`config.mk`:
```
export PLATFORM = ihp-sg13g2
export DESIGN_NAME = dom_rnd_supplier
export DESIGN_NICKNAME = d
export VERILOG_FILES = /design/src/rtl/dom_rnd_supplier.sv
export SDC_FILE = /design/constraint.sdc
export NUM_CORES = 1
export LEC_CHECK = 0
export BUFFER_PORTS_ARGS = -buffer_cell sg13g2_buf_2
export CAP_MARGIN = 20
export CORE_MARGIN = 30
export CORE_UTILIZATION = 35
export CTS_CLUSTER_SIZE = 5
export DETAILED_ROUTE_END_ITERATION = 6
export PLACE_DENSITY = 0.64
export SYNTH_ARGS = -nofsm -noshare
export SYNTH_HDL_FRONTEND = slang
export SYNTH_SLANG_ARGS = --single-unit
```
`constraint.sdc`:
```
create_clock -name ClkxCI -period 1.09 [get_ports ClkxCI]
set_input_delay 0.1635 -clock ClkxCI [delete_from_list [all_inputs] [get_ports ClkxCI]]
set_output_delay 0.1635 -clock ClkxCI [all_outputs]
set_load 0.02 [all_outputs]
```
`src/rtl/dom_rnd_supplier.sv`:
```
// Fresh-randomness supplier for DOM-masked GF(2^2) multipliers: seeded 32-bit LFSR with warm-up.
// Optional repetition health check enabled by defining DOM_RND_HEALTH_EN.
module dom_rnd_supplier #(
  parameter int RND_W        = 4,
  parameter int WARMUP_CYC   = 16,
  parameter int REPEAT_LIMIT = 3
) (
  input  logic             ClkxCI,
  input  logic             RstxRI,
  input  logic [31:0]      SeedxDI,
  input  logic             SeedValidxSI,
  output logic             SeedReadyxSO,
  output logic [RND_W-1:0] RndxDO,
  output logic             RndValidxSO,
  input  logic             RndReadyxSI,
  output logic             ErrxSO
);

  typedef enum logic [1:0] {
    UNSEEDED,
    WARMUP,
    RUN
  } state_t;

  state_t      StatexDP, StatexDN;
  logic [31:0] LfsrxDP, LfsrxDN;
  logic [7:0]  WarmCntxDP, WarmCntxDN;

  logic        seedHs;
  logic        rndHs;
  logic        validInt;
  logic [31:0] seedVal;
  logic [31:0] lfsrAdv;

  function automatic logic [31:0] advance(input logic [31:0] s);
    logic [31:0] t;
    t = s;
    for (int i = 0; i < RND_W; i++) begin
      t = {t[30:0], t[31] ^ t[21] ^ t[1] ^ t[0]};
    end
    return t;
  endfunction

  // an all-zero state would lock the LFSR up forever
  assign seedVal = (SeedxDI == 32'h0) ? 32'h1 : SeedxDI;
  assign lfsrAdv = advance(LfsrxDP);

  assign SeedReadyxSO = (StatexDP != WARMUP);
  assign seedHs       = SeedValidxSI & SeedReadyxSO;
  assign rndHs        = validInt & RndReadyxSI;
  assign RndValidxSO  = validInt;
  assign RndxDO       = LfsrxDP[RND_W-1:0];

  always_comb begin
    StatexDN   = StatexDP;
    LfsrxDN    = LfsrxDP;
    WarmCntxDN = WarmCntxDP;
    unique case (StatexDP)
      UNSEEDED: begin
        if (seedHs) begin
          LfsrxDN    = seedVal;
          WarmCntxDN = 8'd0;
          StatexDN   = WARMUP;
        end
      end
      WARMUP: begin
        LfsrxDN = lfsrAdv;
        if (WarmCntxDP == 8'(WARMUP_CYC - 1)) begin
          WarmCntxDN = 8'd0;
          StatexDN   = RUN;
        end else begin
          WarmCntxDN = WarmCntxDP + 8'd1;
        end
      end
      RUN: begin
        // a reseed wins; a concurrent consumer handshake still takes the word
        if (seedHs) begin
          LfsrxDN    = seedVal;
          WarmCntxDN = 8'd0;
          StatexDN   = WARMUP;
        end else if (rndHs) begin
          LfsrxDN = lfsrAdv;
        end
      end
      default: begin
        StatexDN = UNSEEDED;
      end
    endcase
  end

  always_ff @(posedge ClkxCI) begin
    if (RstxRI) begin
      StatexDP   <= UNSEEDED;
      LfsrxDP    <= 32'h1;
      WarmCntxDP <= 8'd0;
    end else begin
      StatexDP   <= StatexDN;
      LfsrxDP    <= LfsrxDN;
      WarmCntxDP <= WarmCntxDN;
    end
  end

`ifdef DOM_RND_HEALTH_EN
  logic [RND_W-1:0] PrevxDP, PrevxDN;
  logic [3:0]       RepCntxDP, RepCntxDN;
  logic             ErrxDP, ErrxDN;

  assign validInt = (StatexDP == RUN) & ~ErrxDP;
  assign ErrxSO   = ErrxDP;

  // a zero count means no word has been delivered yet
  always_comb begin
    PrevxDN   = PrevxDP;
    RepCntxDN = RepCntxDP;
    ErrxDN    = ErrxDP;
    if (rndHs) begin
      PrevxDN = RndxDO;
      if ((RepCntxDP != 4'd0) && (RndxDO == PrevxDP)) begin
        RepCntxDN = (RepCntxDP == 4'hF) ? RepCntxDP : RepCntxDP + 4'd1;
      end else begin
        RepCntxDN = 4'd1;
      end
      if (RepCntxDN == 4'(REPEAT_LIMIT)) begin
        ErrxDN = 1'b1;
      end
    end
  end

  always_ff @(posedge ClkxCI) begin
    if (RstxRI) begin
      PrevxDP   <= '0;
      RepCntxDP <= 4'd0;
      ErrxDP    <= 1'b0;
    end else begin
      PrevxDP   <= PrevxDN;
      RepCntxDP <= RepCntxDN;
      ErrxDP    <= ErrxDN;
    end
  end
`else
  assign validInt = (StatexDP == RUN);
  // no health logic; the limit is always in range so the flag is constant 0
  assign ErrxSO   = (REPEAT_LIMIT > 15);
`endif

endmodule

```
==> parameters.txt, run 1 <==
Parameter                              Value

Route
  Post-detailed-route via-to-cell ratio    about 5.4
  Drt wl/cell    approximately 23 um
  DRT Wirelength    9420 um
  Detailed-routing iteration count for the pre-antenna-repair pass    6
  Number of DRC markers in iteration 0    70
  Count of nets left with antenna violations after detail routing    0
  Remaining DRCs    0
  Vias post-DR    ~2200

Finish
  Share of post-route cells with drive strength above 1    25.1%
  Area used by multi-input combinational logic    2240 um^2
  Fin util    45.9%
  Area grow syn2layout    26.5%
  Number of diodes    0
  Number of nets in the layout    438
  Number of fill cells in the layout    787
  Final cell area excluding filler cells    5700 um^2
  Seq. cell area    between 2000 and 2500 um^2

Yosys
  Number of cells produced by synthesis    280
  Average size of a mapped cell    16.1 um^2
  Cell types occupying the most area after synthesis    dfrbpq_1 (46%), nor2_1 (11%), mux2_1 (11%), nor3_1 (6.4%), buf_8 (2.6%)
  Fraction of synthesized cell area taken by the top area cell type    45.6%
  Register area share after synthesis    about 46%
  Yosys reg bits    42
  Yosys top cell by area    dfrbpq_1
  Number of warning messages in the yosys log    1
  Cell area after synthesis    4510 um^2
  Top_reg_cell synth    dfrbpq_1
  Post-synth cell types    31

STA
  Maximum achievable frequency    ~890 MHz
  Final Hold Fails    0
  Final TNS setup    -0.108 ns
  Setup repair after global routing missed its margin    true
  Period minus WS final    1.13 ns
  Worst clock skew    0.00272 ns
  Final setup vio count    7
  Ratio of final minimum period to clock period    104%
  Max-fanout violation count    0
  Post-layout worst setup margin    -0.0389 ns
  Worst-margin pin slew    0.259 ns
  Final Max Tran Viols    0
  Slew headroom    89.7%

Power and ir drop
  Final total power    3.68 mW
  PwrDens    around 650 nW/um^2
  Leak    around 440 nW
  Maximum resistive drop on vdd    5.29 mV

Worst setup path
  Largest driver fanout on the critical path    8
  Endpoint required time on the critical path    between 1 and 1.5 ns
  Chain of cells forming the critical path    nand2b_2, o21ai_1, buf_8, and4_1, or2_2, a22oi_1, a22oi_1
  Critical path start-end classification    reg2reg
  Reg2Reg Depth    7
  CP max-delay cell    dfrbpq_2
  Sort of element at the end of the critical path    register
  Crit. path cell count    7
  Delay of the slowest critical-path stage    0.19 ns
  Family with the most delay on the worst path    simple AND/OR/NAND/NOR gates
  Worst path most repeated cell    a22oi_1
  Worst path arrival time    1.23 ns
  Buf+Inv Stages, Crit Path    1
  Launching element type of the critical path    register

Status
  Status    finished, violations left
  Failing checks    negative setup slack

Global routing
  Global-route wire length before repair    14500 um
  Aggregate global-route resource usage    4.23%
  Pin count of the biggest net entering global routing    9
  Aggregate global routing overflow    0
  Antenna violations before repair    0
  Number of global-route vias before repair    around 2300

Floorplanning
  Die H    174 um
  Initial core utilization    36.3%
  Standard-cell rows    29
  Die area    30100 um^2
  Well-tap cell count    0
  Number of placed I/O pins    43
  Die width    174 um
  Core ar.    ~12000 um^2

Min path
  Worst hold path type    in2reg
  Worst hold stages    2

Place
  Placed Area    5280 um^2
  Quantity of I/O buffers inserted on ports    41
  GPL Wtd Cong    between 0.5 and 0.6
  Post-detail-place hpwl    7720 um

CTS
  CTS Buffer Depth    2
  CTS root buffer    buf_4
  Inserted Clock Buffers    9
  Clock Sinks    42
  H-Tree Level Count    3
  Worst skew pair latency    0.23 ns
  Clock slew seen by the registers of the worst setup and hold paths    0.04 ns
  CTS tree    done
  Hold bufs inserted after CTS    0

Job
  # Max-Cap Violations    0
## flip-flops by register name, summed over array words and instances, names as in the netlist
name        flops
WarmCntxDP      8
StatexDP        2
LfsrxDP        32
## cell usage in the layout, fill, tap and decap left out
cell and n:
a21o_1 2, a21o_2 1, a21oi_1 12, a21oi_2 1, a221oi_1 1, a22oi_1 4, and2_1 5, and4_1 2
buf_1 34, buf_2 50, buf_4 11, buf_8 7, dfrbpq_1 39, dfrbpq_2 3, inv_1 10, inv_4 1
mux2_1 27, mux2_2 3, nand2_1 6, nand2b_1 4, nand2b_2 1, nand3_1 3, nand3b_1 3, nand4_1 2
nor2_1 49, nor2_2 20, nor2b_2 1, nor3_1 30, nor3_2 2, nor4_1 8, o21ai_1 12, or2_2 1
or3_1 1, tiehi 42, tielo 1, xnor2_1 7
## cell families after synthesis
family	count (synthesis)	share of synthesized area (%)
and+or+nand+nor	138	25.9
xor gates and xnor gates	7	2.25
other	2	0.322
DFF	42	45.6
muxes	30	12.2
buffers and inverters	28	6.40
AOI/OAI and AO/OA	33	7.28
## final timing paths
kind,from,to,slack (ns)
worst max-delay path,StatexDP[0]$_SDFFE_PP0P_,LfsrxDP[0]$_SDFFE_PP1P_,-0.04
worst min-delay path,RstxRI,WarmCntxDP[2]$_SDFFE_PP0P_,0.13
worst max register to register,StatexDP[0]$_SDFFE_PP0P_,LfsrxDP[0]$_SDFFE_PP1P_,-0.04
worst min register to register,LfsrxDP[7]$_SDFFE_PP0P_,LfsrxDP[7]$_SDFFE_PP0P_,0.32
## final cells by class
class                           count  area share [%]
Clock buffer                        9            2.29
Clock inverter                      6           0.573
Inverter                            5           0.573
Multi-Input combinational cell    208            39.2
Sequential cell                    42            36.2
Tie cell                           43            5.47
Timing Repair Buffer               93            15.7
## where the power goes
group          internal, mW  switching, mW
registers              2.25         0.0591
logic                 0.356          0.351
clock network         0.320          0.346
total                  2.92          0.756
## through the flow
stage               setup WS [ns]  hold slack, ns  cells
floorplan                 0.00257           0.281    321
global placement          -0.0785           0.302    381
finish                    -0.0389           0.129    406
detailed placement        -0.0612           0.309    381
global route               -0.111           0.111    406
CTS                       -0.0446           0.114    403
## synth_stat cells (all sizes together), types with 4 or more instances
master	instances
nor2	69
dfrbpq	42
nor3	32
mux2	30
buf	23
a21oi	13
o21ai	12
nor4	8
xnor2	7
nand2	6
and2	5
inv	5
nand2b	5
a22oi	4
## timing repair
item | in CTS | in global routing
setup buffers | 7 | 3
resized for setup | 2 | 35
pin swaps | 4 | 3
setup endpoints to repair | 16 | 33
## metal layers
metal / track usage (%) / routed length [um]
Metal4: 0 / 305
Metal2: 9.70 / 4720
Metal3: 7.44 / 4400
Metal5: 0 / 0
Power figures use the tool's default switching activity.
==> inputs of run 2 (changes only) <==
REMOVE_ABC_BUFFERS = 1   (was default)
==> run 2 against run 1 <==
  * The run still ends with negative setup slack unresolved
  * Combinational power is 12% higher
  * First-iteration DRC count is 40% higher
  * Clock-buffer cell count stayed put
  * Utilization is 1.5 points higher
  * Largest power group unchanged
  * Setup slack better by 0.0061 ns
  * Power is 3.2% higher
  * Maximum frequency is 0.55% higher
  * Critical path depth stayed put
==> parameters.txt, run 2 (synthesis gave the netlist of run 1 again) <==
Parameter                              Value

CTS
  CTS Buffer Depth    2 (unchanged)
  CTS tree    done (unchanged)
  Clock slew seen by the registers of the worst setup and hold paths    0.04 ns (about the same)
  Clock Sinks    42 (unchanged)
  Worst skew pair latency    0.24 ns (was 0.23 ns)
  H-Tree Level Count    3 (unchanged)
  CTS root buffer    buf_4 (unchanged)
  Hold bufs inserted after CTS    0 (unchanged)
  Inserted Clock Buffers    9 (unchanged)

Finish
  Number of nets in the layout    436 (was 438)
  Area grow syn2layout    30.7% (was 26.5%)
  Flip-flop count of the largest register, all copies and words added    32 (unchanged)
  Leading cell types in the layout, fill and taps excluded    nor2_1 (45), buf_2 (44), tiehi (42), dfrbpq_1 (38), buf_1 (33) (was buf_2 (50), nor2_1 (49), tiehi (42), dfrbpq_1 (39), buf_1 (34))
  Number of diodes    0 (unchanged)
  Most common cell after layout, fill and taps aside    nor2_1 (was buf_2)
  Number of fill cells in the layout    754 (was 787)
  Seq. cell area    2060 um^2 (about the same)
  Share of post-route cells with drive strength above 1    27.7% (was 25.1%)
  Area used by multi-input combinational logic    2300 um^2 (was 2240 um^2)
  Biggest regs    LfsrxDP: 32 flops, WarmCntxDP: 8 flops, StatexDP: 2 flops (unchanged)
  Register with the most flip-flops    LfsrxDP (unchanged)
  Non-filler instance count after layout    404 (was 406)
  Fin util    47.5% (was 45.9%)

Status
  Status    finished, violations left (unchanged)
  Failing checks    negative setup slack (unchanged)

Place
  Quantity of I/O buffers inserted on ports    41 (unchanged)
  GPL Wtd Cong    0.527 (was 0.518)
  Setup Slack @ Placement    -0.0620 ns (was -0.0612 ns)
  Post-placement cell count    382 (was 381)
  Post-detail-place hpwl    7640 um (was 7720 um)

Min path
  Worst hold stages    3 (was 2)
  Launch point of the worst hold path    SeedValidxSI (was RstxRI)
  Hold path endpoint    StatexDP[1]$_SDFFE_PP0P_ (was WarmCntxDP[2]$_SDFFE_PP0P_)
  Worst hold path type    in2reg (unchanged)

STA
  Max-fanout violation count    0 (unchanged)
  Final Max Tran Viols    0 (unchanged)
  Worst-margin pin slew    0.264 ns (was 0.259 ns)
  Worst hold slack across all endpoints    0.192 ns (was 0.129 ns)
  Maximum achievable frequency    891 MHz (was 886 MHz)
  Final setup vio count    17 (was 7)
  Period minus WS final    1.12 ns (was 1.13 ns)
  Slew headroom    89.5% (was 89.7%)
  Setup repair after global routing missed its margin    true (unchanged)
  Worst clock skew    0.00603 ns (was 0.00272 ns)
  Post-layout worst setup margin    -0.0328 ns (was -0.0389 ns)
  Ratio of final minimum period to clock period    103% (was 104%)
  Final Hold Fails    0 (unchanged)

Worst setup path
  Beginning of the worst register-to-register path    StatexDP[0]$_SDFFE_PP0P_ (unchanged)
  Endpoint required time on the critical path    1.20 ns (was 1.19 ns)
  R2r setup slk    -0.03 ns (was -0.04 ns)
  Worst path arrival time    1.24 ns (was 1.23 ns)
  Launching element type of the critical path    register (unchanged)
  Worst Setup SP    StatexDP[0]$_SDFFE_PP0P_ (unchanged)
  Terminus of the critical flop-to-flop path    LfsrxDP[9]$_SDFFE_PP0P_ (was LfsrxDP[0]$_SDFFE_PP1P_)
  Sort of element at the end of the critical path    register (unchanged)
  Largest driver fanout on the critical path    7 (was 8)
  Reg2Reg Depth    7 (unchanged)
  Critical path start-end classification    reg2reg (unchanged)

Route
  Count of nets left with antenna violations after detail routing    0 (unchanged)
  Detailed-routing iteration count for the pre-antenna-repair pass    4 (was 6)
  Remaining DRCs    0 (unchanged)
  Number of DRC markers in iteration 0    98 (was 70)
  Vias post-DR    2192 (was 2205)
  Drt wl/cell    24.0 um (was 23.2 um)
  Post-detailed-route via-to-cell ratio    5.43 (about the same)
  DRT Wirelength    9710 um (was 9420 um)

Floorplanning
  Well-tap cell count    0 (unchanged)
  Core ar.    12400 um^2 (unchanged)
  Die width    174 um (unchanged)
  Standard-cell rows    29 (unchanged)
  Die H    174 um (unchanged)
  Number of placed I/O pins    43 (unchanged)
  Die area    30100 um^2 (unchanged)
  Initial core utilization    36.3% (unchanged)

Job
  # Max-Cap Violations    0 (unchanged)

Global routing
  Number of global-route vias before repair    2334 (was 2306)
  Pin count of the biggest net entering global routing    9 (unchanged)
  Global-route wire length before repair    14900 um (was 14500 um)
  Aggregate global routing overflow    0 (unchanged)
  Aggregate global-route resource usage    4.37% (was 4.23%)
  Antenna violations before repair    0 (unchanged)

Power and ir drop
  PwrDens    644 nW/um^2 (was 645 nW/um^2)
  Maximum resistive drop on vdd    4.62 mV (was 5.29 mV)
  Leak    438 nW (was 442 nW)
==> run 2: per-layer routing <==
| layer | track usage [%] | wire length, um | vias to the layer above | share of wire (%) |
|---|---|---|---|---|
| Metal1 | - | - | 1198 | - |
| Metal2 | 10.4 | 5090 | 946 | 52 |
| Metal3 | 7.38 | 4400 | 48 | 45 |
| Metal4 | 0 | 212 | 0 | 2.2 |
| Metal5 | 0 | 0 | - | 0 |
==> run 2: worst max-delay path, stage by stage (launching register included) <==
cell and delay (ns):
dfrbpq_2 0.19, nand2b_2 0.10, o21ai_1 0.19, buf_8 0.16, buf_8 0.09, mux2_1 0.17
nor2_2 0.06, nor3_2 0.04
==> run 2: final cells by class <==
cell class	count	area share, %
Multi-Input combinational cell	208	39.0
Sequential cell	42	35.0
Timing Repair Buffer	91	17.4
Tie cell	43	5.29
Clock buffer	9	2.22
Clock inverter	6	0.554
Inverter	5	0.554
==> run 2: how the worst max path moves through the flow <==
stage / depth (start not counted) / slack, ns / end
floorplan: 6 / -1.17 / LfsrxDP[0]$_SDFFE_PP1P_
global placement: 7 / -0.04 / LfsrxDP[0]$_SDFFE_PP1P_
detailed placement: 7 / -0.06 / LfsrxDP[0]$_SDFFE_PP1P_
CTS: 7 / -0.01 / LfsrxDP[0]$_SDFFE_PP1P_
global route: 8 / -0.08 / LfsrxDP[0]$_SDFFE_PP1P_
finish: 7 / -0.03 / LfsrxDP[9]$_SDFFE_PP0P_
==> run 2: power by group <==
part	internal (mW)	switching, mW
Clock	0.320	0.378
Sequential	2.25	0.0579
Combinational	0.414	0.382
==> run 2: what timing repair did <==
item / 4_1_cts / 5_1_grt
resized for setup: 5 / 40
pin swaps: 5 / 9
setup buffers: 5 / 2
endpoints found under the setup margin: 11 / 33
==> run 2: metrics by stage <==
stage	total power [mW]	TNS (ns)	area [um^2]
floorplan	2.72	-31.47	4550
global placement	3.01	-0.0384	5440
detailed placement	3.02	-0.122	5440
CTS	3.74	-0.0502	5650
global route	3.96	-1.69	5900
finish	3.80	-0.213	5900
==> inputs of run 3 (changes only) <==
CELL_PAD_IN_SITES_DETAIL_PLACEMENT = 0   (was default)
CELL_PAD_IN_SITES_GLOBAL_PLACEMENT = 1   (was default)
PLACE_DENSITY = 0.76   (was 0.64)
==> run 3 against run 2 <==
  * The run still ends with negative setup slack unresolved
  * First-iteration DRC count down 5.1%
  * Maximum frequency is 3.5% lower
  * Sequential share of layout area grew 1.2 points
  * Sequential cell count unchanged
  * Clock-buffer cell count unchanged
  * Hold slack got worse by 0.061 ns
  * Via count grew 1.7%
  * Critical path depth stayed put
  * Final cell count is 0.99% higher
  * Register-to-register slack worse by 0.04 ns
  * Utilization fell by 1.5 points
  * Global-route usage is essentially flat
  * Critical path type unchanged
  * Largest power group unchanged
==> parameters.txt, run 3 (synthesis gave the netlist of run 1 again) <==
Parameter                              Value

Floorplanning
  Die width    174 um (unchanged)
  Core ar.    12400 um^2 (unchanged)
  Number of placed I/O pins    43 (unchanged)
  Well-tap cell count    0 (unchanged)
  Standard-cell rows    29 (unchanged)
  Die H    174 um (unchanged)
  Initial core utilization    36.3% (unchanged)
  Die area    30100 um^2 (unchanged)

Route
  Detailed-routing iteration count for the pre-antenna-repair pass    4 (unchanged)
  Vias post-DR    2229 (was 2192)
  Number of DRC markers in iteration 0    93 (was 98)
  Remaining DRCs    0 (unchanged)
  Post-detailed-route via-to-cell ratio    5.46 (was 5.43)
  DRT Wirelength    9720 um (was 9710 um)
  Count of nets left with antenna violations after detail routing    0 (unchanged)
  Drt wl/cell    23.8 um (was 24.0 um)

CTS
  CTS Buffer Depth    2 (unchanged)
  Clock Sinks    42 (unchanged)
  CTS tree    done (unchanged)
  Inserted Clock Buffers    9 (unchanged)
  Clock slew seen by the registers of the worst setup and hold paths    0.05 ns (was 0.04 ns)
  Worst skew pair latency    0.24 ns (about the same)
  CTS root buffer    buf_4 (unchanged)
  H-Tree Level Count    3 (unchanged)
  Hold bufs inserted after CTS    0 (unchanged)

Power and ir drop
  PwrDens    655 nW/um^2 (was 644 nW/um^2)
  Sequential cell fraction of total power    61.6% (was 60.7%)
  Power share of the combinational group    19.3% (was 20.9%)
  Fraction of power spent switching nets    21.5% (about the same)
  Fraction of power consumed by the clock network    19.1% (was 18.4%)
  Leak    442 nW (was 438 nW)
  Power Internal    2.93 mW (was 2.98 mW)
  Final total power    3.74 mW (was 3.80 mW)
  Maximum resistive drop on vdd    7.78 mV (was 4.62 mV)
  Net load switching power    0.805 mW (was 0.817 mW)

Global routing
  Aggregate global-route resource usage    4.34% (was 4.37%)
  Antenna violations before repair    0 (unchanged)
  Aggregate global routing overflow    0 (unchanged)
  Number of global-route vias before repair    2341 (was 2334)
  Pin count of the biggest net entering global routing    9 (unchanged)
  Global-route wire length before repair    14900 um (about the same)

Place
  Setup Slack @ Placement    -0.0525 ns (was -0.0620 ns)
  Post-placement cell count    380 (was 382)
  Quantity of I/O buffers inserted on ports    41 (unchanged)
  Post-detail-place hpwl    7590 um (was 7640 um)
  GPL Wtd Cong    0.508 (was 0.527)

STA
  Max-fanout violation count    0 (unchanged)
  Setup repair after global routing missed its margin    true (unchanged)
  Final setup vio count    3 (was 17)
  Post-layout worst setup margin    -0.0739 ns (was -0.0328 ns)
  Worst-margin pin slew    0.267 ns (was 0.264 ns)
  Ratio of final minimum period to clock period    107% (was 103%)
  Maximum achievable frequency    859 MHz (was 891 MHz)
  Final Max Tran Viols    0 (unchanged)
  Final Hold Fails    0 (unchanged)
  Period minus WS final    1.16 ns (was 1.12 ns)
  Slew headroom    89.4% (was 89.5%)
  Worst clock skew    0.00608 ns (was 0.00603 ns)
  Worst hold slack across all endpoints    0.132 ns (was 0.192 ns)

Worst setup path
  CP max-delay cell    a221oi_1 (was dfrbpq_2)
  Worst path most repeated cell    a22oi_1 (was buf_8)
  Chain of cells forming the critical path    xnor2_1, o21ai_1, a221oi_1, buf_1, nor3_1, a22oi_1, a22oi_1 (was nand2b_2, o21ai_1, buf_8, buf_8, mux2_1, nor2_2, nor3_2)
  Delay of the slowest critical-path stage    0.23 ns (was 0.19 ns)
  Largest driver fanout on the critical path    3 (was 7)
  Reg2Reg Depth    7 (unchanged)
  Worst path arrival time    1.28 ns (was 1.24 ns)
  Critical path start-end classification    reg2reg (unchanged)
  Sort of element at the end of the critical path    register (unchanged)
  Launching element type of the critical path    register (unchanged)
  Family with the most delay on the worst path    compound AO/OA/AOI/OAI gates (was buffers and inverters)
  Endpoint required time on the critical path    1.21 ns (was 1.20 ns)
  Crit. path cell count    7 (unchanged)
  Buf+Inv Stages, Crit Path    1 (was 2)

Status
  Status    finished, violations left (unchanged)
  Failing checks    negative setup slack (unchanged)

Finish
  Share of post-route cells with drive strength above 1    24.5% (was 27.7%)
  Non-filler instance count after layout    408 (was 404)
  Number of nets in the layout    440 (was 436)
  Area grow syn2layout    26.5% (was 30.7%)
  Biggest regs    LfsrxDP: 32 flops, WarmCntxDP: 8 flops, StatexDP: 2 flops (unchanged)
  Number of fill cells in the layout    788 (was 754)
  Number of diodes    0 (unchanged)
  Most common cell after layout, fill and taps aside    nor2_1 (unchanged)
  Flip-flop count of the largest register, all copies and words added    32 (unchanged)
  Register with the most flip-flops    LfsrxDP (unchanged)
  Leading cell types in the layout, fill and taps excluded    nor2_1 (58), buf_2 (56), tiehi (42), dfrbpq_1 (38), nor3_1 (31) (was nor2_1 (45), buf_2 (44), tiehi (42), dfrbpq_1 (38), buf_1 (33))

Job
  # Max-Cap Violations    0 (unchanged)

Min path
  Worst hold stages    2 (was 3)
  Worst hold path type    in2reg (unchanged)
[run 3: routing by layer]
layer	vias up	share of wire (%)	wire (um)	GRT usage (%)
Metal3	35	42	4050	6.79
Metal2	995	57	5510	11.0
Metal1	1199	-	-	-
Metal4	0	1.6	160	0
Metal5	-	0	0	0
[run 3: through the flow]
stage                     setup TNS [ns]  utilization, %  instance area [um^2]
after floorplan                   -31.47               -                  4550
after global placement           -0.0794            42.7                  5300
after detailed placement          -0.481            42.7                  5300
after CTS                        -0.0662            44.6                  5540
after global routing              -0.747            46.0                  5710
final                             -0.158            46.0                  5710
[run 3: power groups by stage]
stage | Combinational [mW] | Clock [mW] | Sequential, mW
finish | 0.723 | 0.713 | 2.30
detailed placement | 0.640 | 0 | 2.33
CTS | 0.665 | 0.729 | 2.30
floorplan | 0.398 | 0 | 2.32
global route | 0.794 | 0.782 | 2.31
global placement | 0.636 | 0 | 2.32
[run 3: final timing paths]
path                            startpoint                  endpoint  slack, ns
hold reg to reg   LfsrxDP[15]$_SDFFE_PP0P_  LfsrxDP[15]$_SDFFE_PP0P_       0.32
setup reg to reg  LfsrxDP[21]$_SDFFE_PP0P_   LfsrxDP[0]$_SDFFE_PP1P_      -0.07
hold / removal                      RstxRI  LfsrxDP[18]$_SDFFE_PP0P_       0.13
setup / recovery  LfsrxDP[21]$_SDFFE_PP0P_   LfsrxDP[0]$_SDFFE_PP1P_      -0.07
[run 3: worst register-to-register path: cells and delay by family, from the launching register on]
kind / cells / stage delay [ns]
AO/OA/AOI/OAI: 4 / 0.52
flip-flops: 1 / 0.20
XOR/XNOR: 1 / 0.17
buffers and inverters: 1 / 0.12
AND/OR/NAND/NOR: 1 / 0.04
[run 3: layout make-up]
cell class	instances	area, um^2	share of cell area [%]
Timing Repair Buffer	95	933	16.3
Multi-Input combinational cell	208	2200	38.6
Inverter	5	32.7	0.572
Tie cell	43	312	5.47
Clock buffer	9	131	2.29
Sequential cell	42	2060	36.2
Clock inverter	6	32.7	0.572
[run 3: repair_timing]
action / 4_1_cts / 5_1_grt
endpoints found under the setup margin: 33 / 37
pin swaps: 4 / 8
resized for setup: 7 / 26
setup buffers: 7 / 6
